File: src/rtl/receptor_mdio.sv
// MDIO responder: decodes 32-bit management frames on MDC/MDIO and services them from a
// small 16-bit register file. Optional preamble check enabled by MDIO_PREAMBLE_EN.
module receptor_mdio #(
  parameter logic [4:0] PHY_ADDR = 5'h01,
  parameter int         NUM_REGS = 8
) (
  input  logic        clk,
  input  logic        reset,
  input  logic        mdc,
  input  logic        mdio_out,
  input  logic        mdio_oe,
  output logic        mdio_in,
  output logic        mdio_in_oe,
  output logic        wr_stb,
  output logic [4:0]  wr_addr,
  output logic [15:0] wr_data,
  output logic        frame_err
);

  typedef enum logic [2:0] {
    S_IDLE, S_HDR, S_WR_TA, S_WR_DATA, S_RD_TA, S_RD_DATA, S_SKIP
  } state_t;

  state_t      state_q, state_d;
  logic [5:0]  bit_cnt_q, bit_cnt_d;
  logic [15:0] sr_q, sr_d;
  logic [4:0]  regad_q, regad_d;
  logic [15:0] rd_word_q, rd_word_d;
  logic        mdc_q;
  logic        mdio_in_q, mdio_in_d;
  logic        mdio_in_oe_q, mdio_in_oe_d;
  logic        wr_stb_q, wr_stb_d;
  logic [4:0]  wr_addr_q, wr_addr_d;
  logic [15:0] wr_data_q, wr_data_d;
  logic        frame_err_q, frame_err_d;
  logic [15:0] regs_q [NUM_REGS];
  logic [15:0] regs_d [NUM_REGS];
`ifdef MDIO_PREAMBLE_EN
  logic [5:0]  ones_q, ones_d;
`endif

  logic        mdio_line, rise, fall, start;
  logic [13:0] hdr;
  logic [15:0] word, rd_sel;

  assign mdio_line = mdio_oe ? mdio_out : 1'b1;
  assign rise      = mdc & ~mdc_q;
  assign fall      = ~mdc & mdc_q;
  assign hdr       = {sr_q[12:0], mdio_line};
  assign word      = {sr_q[14:0], mdio_line};

  // Unimplemented addresses read back as all ones.
  always_comb begin
    rd_sel = 16'hFFFF;
    for (int i = 0; i < NUM_REGS; i++)
      if (5'(i) == hdr[4:0]) rd_sel = regs_q[i];
  end

  always_comb begin
    state_d      = state_q;
    bit_cnt_d    = bit_cnt_q;
    sr_d         = sr_q;
    regad_d      = regad_q;
    rd_word_d    = rd_word_q;
    mdio_in_d    = mdio_in_q;
    mdio_in_oe_d = mdio_in_oe_q;
    wr_stb_d     = 1'b0;
    wr_addr_d    = wr_addr_q;
    wr_data_d    = wr_data_q;
    frame_err_d  = 1'b0;
    regs_d       = regs_q;
    start        = 1'b0;
`ifdef MDIO_PREAMBLE_EN
    ones_d       = ones_q;
`endif
    case (state_q)
      S_IDLE: if (fall) begin
`ifdef MDIO_PREAMBLE_EN
        if (mdio_line) ones_d = (ones_q == 6'd32) ? 6'd32 : ones_q + 6'd1;
        else begin
          ones_d = 6'd0;
          start  = (ones_q == 6'd32);
        end
`else
        start = ~mdio_line;
`endif
        if (start) begin
          state_d   = S_HDR;
          bit_cnt_d = 6'd1;
          sr_d      = 16'h0;
        end
      end
      S_HDR: if (fall) begin
        sr_d      = word;
        bit_cnt_d = bit_cnt_q + 6'd1;
        if (bit_cnt_q == 6'd13) begin
          regad_d = hdr[4:0];
          if (hdr[13:12] != 2'b01 || hdr[11:10] == 2'b00 || hdr[11:10] == 2'b11) begin
            frame_err_d = 1'b1;
            state_d     = S_SKIP;
          end else if (hdr[9:5] != PHY_ADDR) begin
            state_d = S_SKIP;
          end else if (hdr[11:10] == 2'b01) begin
            state_d = S_WR_TA;
          end else begin
            state_d   = S_RD_TA;
            rd_word_d = rd_sel;
          end
        end
      end
      S_WR_TA: if (fall) begin
        bit_cnt_d = bit_cnt_q + 6'd1;
        if (bit_cnt_q == 6'd15) state_d = S_WR_DATA;
      end
      S_WR_DATA: if (fall) begin
        sr_d      = word;
        bit_cnt_d = bit_cnt_q + 6'd1;
        if (bit_cnt_q == 6'd31) begin
          wr_stb_d  = 1'b1;
          wr_addr_d = regad_q;
          wr_data_d = word;
          for (int i = 0; i < NUM_REGS; i++)
            if (5'(i) == regad_q) regs_d[i] = word;
          state_d   = S_IDLE;
          bit_cnt_d = 6'd0;
        end
      end
      // Read side counts MDC rises: 14 -> TA1 (stay off), 15 -> TA2 (drive 0).
      S_RD_TA: if (rise) begin
        bit_cnt_d = bit_cnt_q + 6'd1;
        if (bit_cnt_q == 6'd15) begin
          mdio_in_oe_d = 1'b1;
          mdio_in_d    = 1'b0;
          state_d      = S_RD_DATA;
        end
      end
      S_RD_DATA: if (rise) begin
        if (bit_cnt_q == 6'd32) begin
          mdio_in_oe_d = 1'b0;
          mdio_in_d    = 1'b1;
          state_d      = S_IDLE;
          bit_cnt_d    = 6'd0;
        end else begin
          mdio_in_d = rd_word_q[~bit_cnt_q[3:0]];
          bit_cnt_d = bit_cnt_q + 6'd1;
        end
      end
      S_SKIP: if (fall) begin
        bit_cnt_d = bit_cnt_q + 6'd1;
        if (bit_cnt_q == 6'd31) begin
          state_d   = S_IDLE;
          bit_cnt_d = 6'd0;
        end
      end
      default: state_d = S_IDLE;
    endcase
  end

  always_ff @(posedge clk) mdc_q <= mdc;

  always_ff @(posedge clk) begin
    if (reset) begin
      state_q      <= S_IDLE;
      bit_cnt_q    <= 6'd0;
      sr_q         <= 16'h0;
      regad_q      <= 5'h0;
      rd_word_q    <= 16'h0;
      mdio_in_q    <= 1'b1;
      mdio_in_oe_q <= 1'b0;
      wr_stb_q     <= 1'b0;
      wr_addr_q    <= 5'h0;
      wr_data_q    <= 16'h0;
      frame_err_q  <= 1'b0;
      for (int i = 0; i < NUM_REGS; i++) regs_q[i] <= 16'h0;
`ifdef MDIO_PREAMBLE_EN
      ones_q       <= 6'd0;
`endif
    end else begin
      state_q      <= state_d;
      bit_cnt_q    <= bit_cnt_d;
      sr_q         <= sr_d;
      regad_q      <= regad_d;
      rd_word_q    <= rd_word_d;
      mdio_in_q    <= mdio_in_d;
      mdio_in_oe_q <= mdio_in_oe_d;
      wr_stb_q     <= wr_stb_d;
      wr_addr_q    <= wr_addr_d;
      wr_data_q    <= wr_data_d;
      frame_err_q  <= frame_err_d;
      regs_q       <= regs_d;
`ifdef MDIO_PREAMBLE_EN
      ones_q       <= ones_d;
`endif
    end
  end

  assign mdio_in    = mdio_in_q;
  assign mdio_in_oe = mdio_in_oe_q;
  assign wr_stb     = wr_stb_q;
  assign wr_addr    = wr_addr_q;
  assign wr_data    = wr_data_q;
  assign frame_err  = frame_err_q;

endmodule
File: config.mk
export PLATFORM = asap7
export DESIGN_NAME = receptor_mdio
export DESIGN_NICKNAME = d
export VERILOG_FILES = /design/src/rtl/receptor_mdio.sv
export SDC_FILE = /design/constraint.sdc
export NUM_CORES = 1
export LEC_CHECK = 0
export BUFFER_PORTS_ARGS = -buffer_cell BUFx2_ASAP7_75t_R
export CORE_ASPECT_RATIO = 1.75
export CORE_MARGIN = 1
export CORE_UTILIZATION = 25
export CORNER = TC
export DETAILED_ROUTE_END_ITERATION = 10
export PLACE_DENSITY = 0.42
export SLEW_MARGIN = 25
export SYNTH_ARGS = -nofsm -noshare
export SYNTH_HDL_FRONTEND = slang
export SYNTH_SLANG_ARGS = --single-unit
File: constraint.sdc
# times in ps, capacitances in fF
create_clock -name clk -period 830 [get_ports clk]
set_clock_uncertainty 10 [all_clocks]
set_input_delay 207.5 -clock clk [delete_from_list [all_inputs] [get_ports clk]]
set_output_delay 207.5 -clock clk [all_outputs]
set_load 2 [all_outputs]
# Word level (Yosys, flattened, before mapping)
# Index checks and enable logic that the tools add are counted.
dict set report word_totals {
  regBits 199
  input_bits 5
  output_inout_bits 25
  elab_cells 158
}
dict set report classes {
  addsub 1
  n_lt_le_gt_ge 1
  n_eq_ne 42
  muxes 52
  n_bitwise 12
  n_reduce_logical 30
}
# cell count
set ops {}
lappend ops {{$mux 16} 8}
lappend ops {{$mux 6} 8}
lappend ops {{$mux 15} 3}
lappend ops {{$mux 3} 15}
lappend ops {{$eq 3x5->1 const A} 8}
lappend ops {{$reduce_and 4->1} 10}
lappend ops {{$pmux 15 s2} 1}
lappend ops {{$pmux 6 s5} 1}
lappend ops {{$eq 2x5->1 const A} 4}
lappend ops {{$ne 2x2->1 const B} 10}
lappend ops {{$pmux 3 s6} 1}
lappend ops {{$eq 6x4->1 const B} 2}
lappend ops {{$mux 1} 12}
lappend ops {{$reduce_and 12->1} 1}
lappend ops {{$eq 1x5->1 const A} 2}
lappend ops {{$logic_not 5->1} 2}
lappend ops {{$ne 2x1->1 const B} 5}
lappend ops {{$eq 3x3->1 const B} 3}
lappend ops {{$not 1->1} 9}
lappend ops {{$reduce_and 7->1} 1}
lappend ops {{$add 6x1->6 const B} 1}
lappend ops {{$eq 3x2->1 const B} 2}
lappend ops {{$eq 6x5->1 const B} 1}
lappend ops {{$eq 6x6->1 const B} 1}
lappend ops {{other kinds (20)} 27}

# Longest topological paths before layout
# Gate-level depths: netlist (run 1).
dict set report logic_depth {
  ltp_word 10
  depth_mapped 9
  depth_no_buf 7
}

# Worst setup path before layout (run 1)
# Ideal clock, no wire load.
dict set report synth_timing {
  path_type {input port to flip-flop}
  startpoint {input mdio_out}
  endpoint {register rd_word_q[6]}
  setup_time_ps 21.3
  arrival_ps 443.5
  required_ps 798.7
  path_slack_ps 355.2
  stages 8
  path_buffers 1
  path_cell_list {INVx1 -> AND3x1 -> AND3x1 -> BUFx2 -> AO222x2 -> OR3x1 -> OA211x2 -> AOI211x1}
}
dict set report synth_between {
  elab_chain_len 10
  word_cells_on_any_way 17
  classes_between {eq/ne: 7; mux: 9; reduce/logical: 1}
}
# element line_no
set synth_rtl {}
lappend synth_rtl {{start: declaration} 10} ;# input logic mdio_out,
lappend synth_rtl {{$mux 1 (*)} 46} ;# assign mdio_line = mdio_oe ? mdio_out : 1'b1;
lappend synth_rtl {{$logic_not 5->1} 56} ;# if (5'(i) == hdr[4:0]) rd_sel = regs_q[i];
lappend synth_rtl {{$mux 16 (7 in series)} 56}
lappend synth_rtl {{$mux 16 (*)} 56}
lappend synth_rtl {{end signal: assignment} 183} ;# rd_word_q <= rd_word_d;
lappend synth_rtl {{end: declaration} 28} ;# logic [15:0] rd_word_q, rd_word_d;
# Every way passes the cells marked *; elsewhere a longest branch is shown, timed or not.
# A chain may end at the register's enable or synchronous reset.

# Final worst setup path (run 1)
dict set report layout_timing {
  startpoint {input mdc}
  endpoint {register regs_q[70] (netlist name)}
}
dict set report layout_between {
  elab_chain_len 3
}
# element line_no
set layout_rtl {}
lappend layout_rtl {{start: declaration} 9} ;# input logic mdc,
lappend layout_rtl {{$not 1->1} 48} ;# assign fall = ~mdc & mdc_q;
lappend layout_rtl {{$and 1x1->1} 48}
lappend layout_rtl {{$reduce_and 4->1 (no source line)} n/a}
lappend layout_rtl {{end signal: assignment} 190} ;# regs_q <= regs_d;
lappend layout_rtl {{end: declaration} 36} ;# logic [15:0] regs_q [NUM_REGS];
# Every way passes these cells.

==> metrics.yaml, run 1 <==
status: "finished, final reports clean"
synthToLayoutAreaGrowth_pct: 5.68
fillers: 2558
start_util_pct: 25.3
async_reset_ff_share_pct: 0
dp_hpwl_um: 2570
yosysWarnings: 1
hold_viol: 0
routed_wl_um: 3800
via_per_inst: 7.48
worstPathMaxFanout: 31
grt_overflow: 0
syn_inst: 1084
rows: 116
vias: 9630
regArea_um2: 58.0
num_antenna_cells: 0
mostFrequentLayoutCells: "DFFHQNx1 (199), OA211x2 (185), NAND2x1 (173), INVx1 (134), AO21x1 (56)"
fin_crit_sh_pct: 67.3
clkTransAtPathRegs_ps: 15
tns_ps: 0
cp-start-kind: "primary input"
grt_max_degree: 53
clockBufferDepth: 2
final_common_cell: "DFFHQNx1"
yosysTopAreaCellShare_pct: 40.7
multi_input_area_um2: 69.9
avgSynthCellArea_um2: 0.132
end_kind: "register"
ys_types: 41
worst_pin_slew_ps: 225
arrival_ps: 616
critPathKind: "primary input to register"
numPortBuffers: 29
slew_headroom_pct: 29.7
synth.ff_latch_count: 199
final.min_clock_period_ps: 558
firstDrtPassIters: 4
cts_sinks: 199
seq_area_frac_synth_pct: 40.7
cts_buffers: 17
maxCapViolCount: 0
p_leak_nw: 149
fin_cells: 1287
die_x_um: 20.1
antenna_left: 0
wl_m4_um: 116
rsz0062_at_grt: "false"
core_region_area_um2: 563
clk_latency_ps: 82
synthesis.nets: 1089
cts_tree: "built"
cellPowerDensity_nw_per_um2: 4010
grtUsageTotal_pct: 6.83
synth_flop_cell: "DFFHQNx1"
setup_violations: 0
required_ps: 888
cts_root_buf: "BUFx8"
m2Wirelength_um: 1300
synth_area_leader_cell: "DFFHQNx1"
postCtsSetupBuffers: 0
layout-drive-gt1-share_pct: 33.7
hold_path_class: "register to register"
hold_buffers: 0
peakVddDrop_mv: 1.78
synth_area_leaders: "DFFHQNx1 (41%), OA211x2 (15%), NAND2x1 (11%), INVx1 (4.1%), AO21x1 (3.4%)"
synthesis.area_um2: 143
cp_cell_sequence: "BUFx2 > OR2x2 > OR3x1 > NOR3x2 > AND3x1 > NAND2x1 > OA211x2"
io-pin-count: 30
cts.htree.levels: 4
wl_per_cell_um: 2.95
place_inst: 1256
drt_iter0_drc: 228
final_nets: 1048
critPathSlowestCell: "AND3x1"
gp_congestion: 0.534
drc: 0
grt_pass1_wl_um: 5470
max_freq_mhz: 1790
route.m3.wl_um: 2310
cts_resized: 0
maxSlewViolCount: 0
die_height_um: 33.6
die_area_um2: 673
grt_pass1_vias: 8611
slowest_delay_ps: 111
metrics by stage:
step	total power, mW	util (%)	hold WS (ps)	setup WS (ps)	instance area, um^2
after global placement	0.322	25.4	50.0	200	143
final	0.604	26.8	49.3	272	151
after global routing	0.616	26.8	50.5	260	151
after CTS	0.609	26.8	49.8	280	151
after floorplan	0.317	-	46.8	355	143
after detailed placement	0.322	25.4	49.2	194	143
state kept, by name, indices dropped and copies added (netlist names):
name	count
bit_cnt_q	6
frame_err	1
mdc_q	1
mdio_in	1
mdio_in_oe	1
rd_word_q	16
regad_q	5
regs_q	128
sr_q	15
state_q	3
wr_addr	5
wr_data	16
wr_stb	1
critical path: cells and delay by family:
kind | cells | cell delay [ps]
AO/OA/AOI/OAI | 1 | 41
AND/OR/NAND/NOR | 5 | 321
buffers and inverters | 1 | 20
where the power goes:
part | total, mW | internal, mW | switching [mW]
clock network | 0.291 | 0.170 | 0.121
registers | 0.287 | 0.286 | 0.000851
logic | 0.0259 | 0.0109 | 0.0150
layout make-up:
type                            count  share of cell area (%)
Multi-Input combinational cell    656                    46.4
Sequential cell                   199                    38.5
Tap cell                          232                    4.49
Clock buffer                       23                    4.32
Inverter                          135                    3.94
Timing Repair Buffer               34                    1.73
Clock inverter                      8                   0.600
final timing paths:
kind              cells after the start  slack (ps)    endpoint       start
hold / removal                        1          49  wr_addr[0]  wr_addr[0]
setup reg to reg                      6         291  regs_q[70]  state_q[2]
hold reg to reg                       1          49  wr_addr[0]  wr_addr[0]
setup / recovery                      7         272  regs_q[70]         mdc
cell families after synthesis:
| kind of cell | synth area share (%) |
|---|---|
| XOR/XNOR | 0.225 |
| buffers and inverters | 10.3 |
| AND/OR/NAND/NOR | 21.4 |
| flip-flops | 40.7 |
| AO/OA/AOI/OAI | 27.4 |
layer usage:
metal | global-route usage [%] | share of wire (%) | up-vias
M1 | - | - | 3677
M2 | 12.4 | 34 | 5595
M3 | 17.5 | 61 | 307
M4 | 1.02 | 3.1 | 51
M5 | 1.58 | 1.7 | 0
M6 | 0 | 0 | 0
M7 | 0 | 0 | -
synthesized netlist by cell type (7+ instances only):
cell,n
NAND2x1,173
OA211x2,185
OA22x2,23
BUFx2,64
BUFx3,19
OA21x2,17
AO222x2,16
AO21x1,56
AND2x2,16
AND3x4,7
AND3x1,29
BUFx12f,7
OAI21x1,7
INVx1,135
NOR2x1,24
OR3x1,38
NAND2x2,8
AOI211x1,12
OR2x2,9
DFFHQNx1,199
AND4x1,9
(Power assumes the default switching activity.)
==> inputs of run 2 (changes only) <==
--- a/config.mk
+++ b/config.mk
@@ -11,7 +11,7 @@
 export CORE_UTILIZATION = 25
 export CORNER = TC
 export DETAILED_ROUTE_END_ITERATION = 10
-export PLACE_DENSITY = 0.42
+export PLACE_DENSITY = 0.44
 export SLEW_MARGIN = 25
 export SYNTH_ARGS = -nofsm -noshare
 export SYNTH_HDL_FRONTEND = slang
==> constraint.sdc (replaced) <==
# times in ps, capacitances in fF
create_clock -name clk -period 465 [get_ports clk]
set_clock_uncertainty 10 [all_clocks]
set_input_delay 116.25 -clock clk [delete_from_list [all_inputs] [get_ports clk]]
set_output_delay 116.25 -clock clk [all_outputs]
set_load 2 [all_outputs]
==> run 2 against run 1 <==
  * Total power grew 84%
  * Critical path type is now register to register
  * Non-clock buffer count grew 27
  * Critical path depth is the same
  * Die area is the same
  * Sequential share of layout area shrank 0.79 points
  * Hold slack lost 20 ps
  * Global-route usage shrank 0.11 points
  * Final area grew 2.1%
  * First-iteration DRC count grew 2.6%
  * Setup slack lost 210 ps
  * Wire length shrank 1.2%
  * Combinational power grew 77%
==> metrics.yaml, run 2 (synthesis results as in run 1) <==
place_inst: 1283  # was 1256
dp_hpwl_um: 2650  # was 2570 um
start_util_pct: 25.3  # unchanged
hold_slack_ps: 29.3  # was 49.3 ps
intPower_mw: 0.870  # was 0.467 mW
io-pin-count: 30  # unchanged
grt_overflow: 0  # unchanged
cts.htree.levels: 4  # unchanged
grt_max_degree: 47  # was 53
maxCapViolCount: 0  # unchanged
critPathSlowestCell: "DFFHQNx1"  # was AND3x1
cp-start-kind: "register"  # was primary input
clockBufferDepth: 2  # unchanged
grt_pass1_wl_um: 5390  # was 5470 um
end_kind: "register"  # unchanged
cp_top_family: "simple AND/OR/NAND/NOR gates"  # unchanged
final.min_clock_period_ps: 405
drc: 0  # unchanged
cts_resized: 0  # unchanged
vias: 9622  # was 9630
antenna_left: 0  # unchanged
hold_buffers: 0  # unchanged
power_switching_share_pct: 21.6  # was 22.7%
power.net_switching_mw: 0.240  # was 0.137 mW
core_region_area_um2: 563  # unchanged
arrival_ps: 465  # was 616 ps
gp_congestion: 0.568  # was 0.534
largest_reg_flops: 128  # unchanged
die_area_um2: 673  # unchanged
clk_latency_ps: 84  # was 82 ps
layout-drive-gt1-share_pct: 35.5  # was 33.7%
slew_headroom_pct: 47.2  # was 29.7%
tns_ps: 0  # unchanged
regMostFlops: "regs_q"  # unchanged
worstPathMaxFanout: 20  # was 31
fin_cells: 1315  # was 1287
cellPowerDensity_nw_per_um2: 7220  # was 4010 nW/um^2
hold_viol: 0  # unchanged
clkTransAtPathRegs_ps: 16  # was 15 ps
synthToLayoutAreaGrowth_pct: 7.88  # was 5.68%
worst_pin_slew_ps: 169  # was 225 ps
cts_buffers: 17  # unchanged
num_antenna_cells: 0  # unchanged
hold_path_class: "primary input to register"  # was register to register
p_leak_nw: 156  # was 149 nW
slowest_delay_ps: 82  # was 111 ps
required_ps: 526  # was 888 ps
critPathKind: "register to register"  # was primary input to register
pre_cts_slack_ps: 35.4  # was 194 ps
fin_crit_sh_pct: 87.0
status: "finished, final reports clean"  # unchanged
final_common_cell: "DFFHQNx1"  # unchanged
mostFrequentLayoutCells: "DFFHQNx1 (199), OA211x2 (185), NAND2x1 (173), INVx1 (134), AO21x1 (56)"  # unchanged
rows: 116  # unchanged
rsz0062_at_grt: "false"  # unchanged
setup_violations: 0  # unchanged
grt_pass1_vias: 8609  # was 8611
wl_per_cell_um: 2.85  # was 2.95 um
final_nets: 1075  # was 1048
comb_power_share_pct: 4.1  # was 4.3%
clkPwrFrac_pct: 49.8  # was 48.2%
postCtsSetupBuffers: 0  # unchanged
routed_wl_um: 3750  # was 3800 um
numPortBuffers: 29  # unchanged
cts_root_buf: "BUFx8"  # unchanged
max_freq_mhz: 2470
cts_sinks: 199  # unchanged
via_per_inst: 7.32  # was 7.48
placed_area_um2: 146  # was 143 um^2
firstDrtPassIters: 4  # unchanged
design_area_um2: 154  # was 151 um^2
die_x_um: 20.1  # unchanged
seqPwrFrac_pct: 46.1  # was 47.5%
maxSlewViolCount: 0  # unchanged
peakVddDrop_mv: 3.43  # was 1.78 mV
grtUsageTotal_pct: 6.72  # was 6.83%
cts_tree: "built"  # unchanged
cp_cell_sequence: "OR2x6 > OR5x2 > NOR3x2 > AND3x1 > BUFx3 > NAND2x1 > OA211x2"  # was BUFx2 > OR2x2 > OR3x1 > NOR3x2 > AND3x1 > NAND2x1 > OA211x2
drt_iter0_drc: 234  # was 228
path_buf_inv: 1  # unchanged
fin_ws_ps: 60.5  # was 272 ps
die_height_um: 33.6  # unchanged
[run 2: cell types whose count changed in the layout (fill, tap and decap cells not counted), sizes merged]
cell,before,now
BUF,57,88
INV,142,139
[run 2: area by class of cell]
class / instances / area (um^2)
clock buffers: 27 / 7.38
clock inverters: 5 / 0.685
fillers: 2487 / 409
inverters: 135 / 5.93
multi-input cells: 656 / 69.9
flip-flops and latches: 199 / 58.0
well taps: 232 / 6.77
repair buffers: 61 / 5.09
[run 2: stage by stage]
step | power, mW | utilization (%)
3_5_place_dp | 0.573 | 25.9
3_3_place_gp | 0.573 | 25.9
2_1_floorplan | 0.566 | -
4_1_cts | 1.12 | 27.3
5_1_grt | 1.13 | 27.3
6_report | 1.11 | 27.3
[run 2: worst paths after layout]
path	end	cells after the start	slack, ps	start
hold / removal	mdc_q	1	29	mdc
hold reg to reg	wr_addr[0]	1	50	wr_addr[0]
setup / recovery	regs_q[66]	7	60	bit_cnt_q[0]
setup reg to reg	regs_q[66]	7	60	bit_cnt_q[0]
[run 2: worst register-to-register path, delay by kind of cell (launching register included)]
| family | cells | stage delay, ps |
|---|---|---|
| AO/OA/AOI/OAI | 1 | 37 |
| buffers and inverters | 1 | 38 |
| flip-flops | 1 | 82 |
| AND/OR/NAND/NOR | 5 | 225 |
[run 2: power by group through the flow]
stage          registers (mW)  logic (mW)  clock network (mW)
3_3_place_gp            0.527      0.0461                   0
6_report                0.511      0.0459               0.553
5_1_grt                 0.510      0.0480               0.574
3_5_place_dp            0.527      0.0460                   0
4_1_cts                 0.512      0.0461               0.559
2_1_floorplan           0.527      0.0396                   0
[run 2: metal layers]
| metal | wire [um] | GRT usage (%) | vias to the layer above |
|---|---|---|---|
| M1 | - | - | 3732 |
| M2 | 1240 | 11.5 | 5501 |
| M3 | 2310 | 17.5 | 331 |
| M4 | 125 | 1.27 | 58 |
| M5 | 73 | 1.57 | 0 |
| M6 | 0 | 0 | 0 |
| M7 | 0 | 0 | - |
==> inputs of run 3 (changes only) <==
--- a/config.mk
+++ b/config.mk
@@ -11,6 +11,8 @@
 export CORE_UTILIZATION = 25
 export CORNER = TC
 export DETAILED_ROUTE_END_ITERATION = 10
+export GPL_TIMING_DRIVEN = 0
+export MAX_ROUTING_LAYER = M5
 export PLACE_DENSITY = 0.44
 export SLEW_MARGIN = 25
 export SYNTH_ARGS = -nofsm -noshare
==> run 3 against run 2 <==
  * Wire length increased by 9.8%
  * Fmax decreased by 0.42%
  * Count of clock-buffer cells in the layout decreased by 5
  * Highest routed layer unchanged
==> metrics.yaml, run 3 (synthesis results as in run 1) <==
fin_crit_sh_pct: 87.4  # was 87.0%
core_region_area_um2: 563  # unchanged
final.min_clock_period_ps: 406  # was 405 ps
cts.htree.levels: 4  # unchanged
end_kind: "register"  # unchanged
peakVddDrop_mv: 3.07  # was 3.43 mV
wl_per_cell_um: 2.99  # was 2.85 um
grt_pass1_wl_um: 5840  # was 5390 um
num_antenna_cells: 0  # unchanged
dp_hpwl_um: 3220  # was 2650 um
clkPwrFrac_pct: 47.7  # was 49.8%
critPathKind: "register to register"  # unchanged
grt_overflow: 0  # unchanged
place_inst: 1345  # was 1283
p_leak_nw: 166  # was 156 nW
clockBufferDepth: 2  # unchanged
die_x_um: 20.1  # unchanged
slew_headroom_pct: 62.4  # was 47.2%
cp-start-kind: "register"  # unchanged
postCtsSetupBuffers: 0  # unchanged
clk_latency_ps: 83  # was 84 ps
r2r_slack_ps: 59  # was 60 ps
cts_sinks: 199  # unchanged
tns_ps: 0  # unchanged
max_freq_mhz: 2460  # was 2470 MHz
numPortBuffers: 29  # unchanged
grt_pass1_vias: 9120  # was 8609
intPower_mw: 0.830  # was 0.870 mW
cts_buffers: 17  # unchanged
setup_violations: 0  # unchanged
routed_wl_um: 4120  # was 3750 um
regMostFlops: "regs_q"  # unchanged
cts_root_buf: "BUFx8"  # unchanged
gp_congestion: 0.579  # was 0.568
drc: 0  # unchanged
fin_cells: 1376  # was 1315
largest_reg_flops: 128  # unchanged
vias: 9820  # was 9622
cts_tree: "built"  # unchanged
clkTransAtPathRegs_ps: 15  # was 16 ps
start_util_pct: 25.3  # unchanged
layout-drive-gt1-share_pct: 38.8  # was 35.5%
rows: 116  # unchanged
fillers: 2561  # was 2487
hold_path_class: "primary input to register"  # unchanged
hold_slack_ps: 31.0  # was 29.3 ps
grtUsageTotal_pct: 9.62  # was 6.72%
power_switching_share_pct: 22.9  # was 21.6%
mostFrequentLayoutCells: "DFFHQNx1 (199), OA211x2 (185), NAND2x1 (173), INVx1 (135), BUFx2 (94)"  # was DFFHQNx1 (199), OA211x2 (185), NAND2x1 (173), INVx1 (134), AO21x1 (56)
drt_iter0_drc: 269  # was 234
via_per_inst: 7.14  # was 7.32
power.net_switching_mw: 0.247  # was 0.240 mW
antenna_left: 0  # unchanged
cellPowerDensity_nw_per_um2: 6790  # was 7220 nW/um^2
cts_resized: 0  # unchanged
synthToLayoutAreaGrowth_pct: 11.2  # was 7.88%
finalPower_mw: 1.08  # was 1.11 mW
required_ps: 517  # was 526 ps
status: "finished, final reports clean"  # unchanged
final_common_cell: "DFFHQNx1"  # unchanged
worstPathMaxFanout: 10  # was 20
firstDrtPassIters: 4  # unchanged
maxCapViolCount: 0  # unchanged
worst_pin_slew_ps: 120  # was 169 ps
maxSlewViolCount: 0  # unchanged
arrival_ps: 459  # was 465 ps
grt_max_degree: 17  # was 47
comb_power_share_pct: 4.9  # was 4.1%
hold_viol: 0  # unchanged
die_area_um2: 673  # unchanged
io-pin-count: 30  # unchanged
rsz0062_at_grt: "false"  # unchanged
die_height_um: 33.6  # unchanged
seqPwrFrac_pct: 47.5  # was 46.1%
hold_buffers: 0  # unchanged
final_nets: 1137  # was 1075
## run 3: power groups by stage
stage | Combinational (mW) | Clock [mW] | Sequential [mW]
floorplan | 0.0396 | 0 | 0.527
global placement | 0.0525 | 0 | 0.527
CTS | 0.0525 | 0.519 | 0.511
finish | 0.0522 | 0.513 | 0.511
detailed placement | 0.0525 | 0 | 0.527
global route | 0.0545 | 0.534 | 0.510
## run 3: routing by layer
metal	track usage (%)	wire (um)	vias up
M1	-	-	3855
M2	12.6	1370	5625
M3	19.6	2570	289
M4	0.879	99	51
M5	1.84	78	0
M6	-	0	0
M7	-	0	-
## run 3: worst paths after layout
kind	start	end	depth (start not counted)
worst min register to register	wr_addr[0]	wr_addr[0]	1
worst max-delay path	sr_q[3]	rd_word_q[10]	8
worst min-delay path	mdc	mdc_q	1
worst max register to register	sr_q[3]	rd_word_q[10]	8
## run 3: area by class of cell
| cell class | instances | area, um^2 | share of cell area [%] |
|---|---|---|---|
| Sequential cell | 199 | 58.0 | 36.6 |
| Clock buffer | 22 | 6.34 | 4.00 |
| Clock inverter | 9 | 0.758 | 0.478 |
| Buffer | 94 | 8.72 | 5.50 |
| Tap cell | 232 | 6.77 | 4.27 |
| Inverter | 135 | 5.90 | 3.72 |
| Timing Repair Buffer | 29 | 2.11 | 1.33 |
| Multi-Input combinational cell | 656 | 69.9 | 44.1 |
## run 3: critical path, stage by stage (launching register included)
cell	delay, ps
DFFHQNx1	72
AND2x2	34
AND3x1	35
AND3x1	46
BUFx2	47
AO222x2	51
OR3x1	31
OA211x2	39
AOI211x1	15
## run 3: per-stage QoR
| stage | cell area [um^2] | util, % | setup slack, ps |
|---|---|---|---|
| after floorplan | 143 | - | 81.5 |
| after detailed placement | 151 | 26.9 | 11.6 |
| after global placement | 151 | 26.9 | 11.4 |
| after global routing | 159 | 28.2 | 50.7 |
| final | 159 | 28.2 | 58.8 |
| after CTS | 159 | 28.2 | 61.1 |
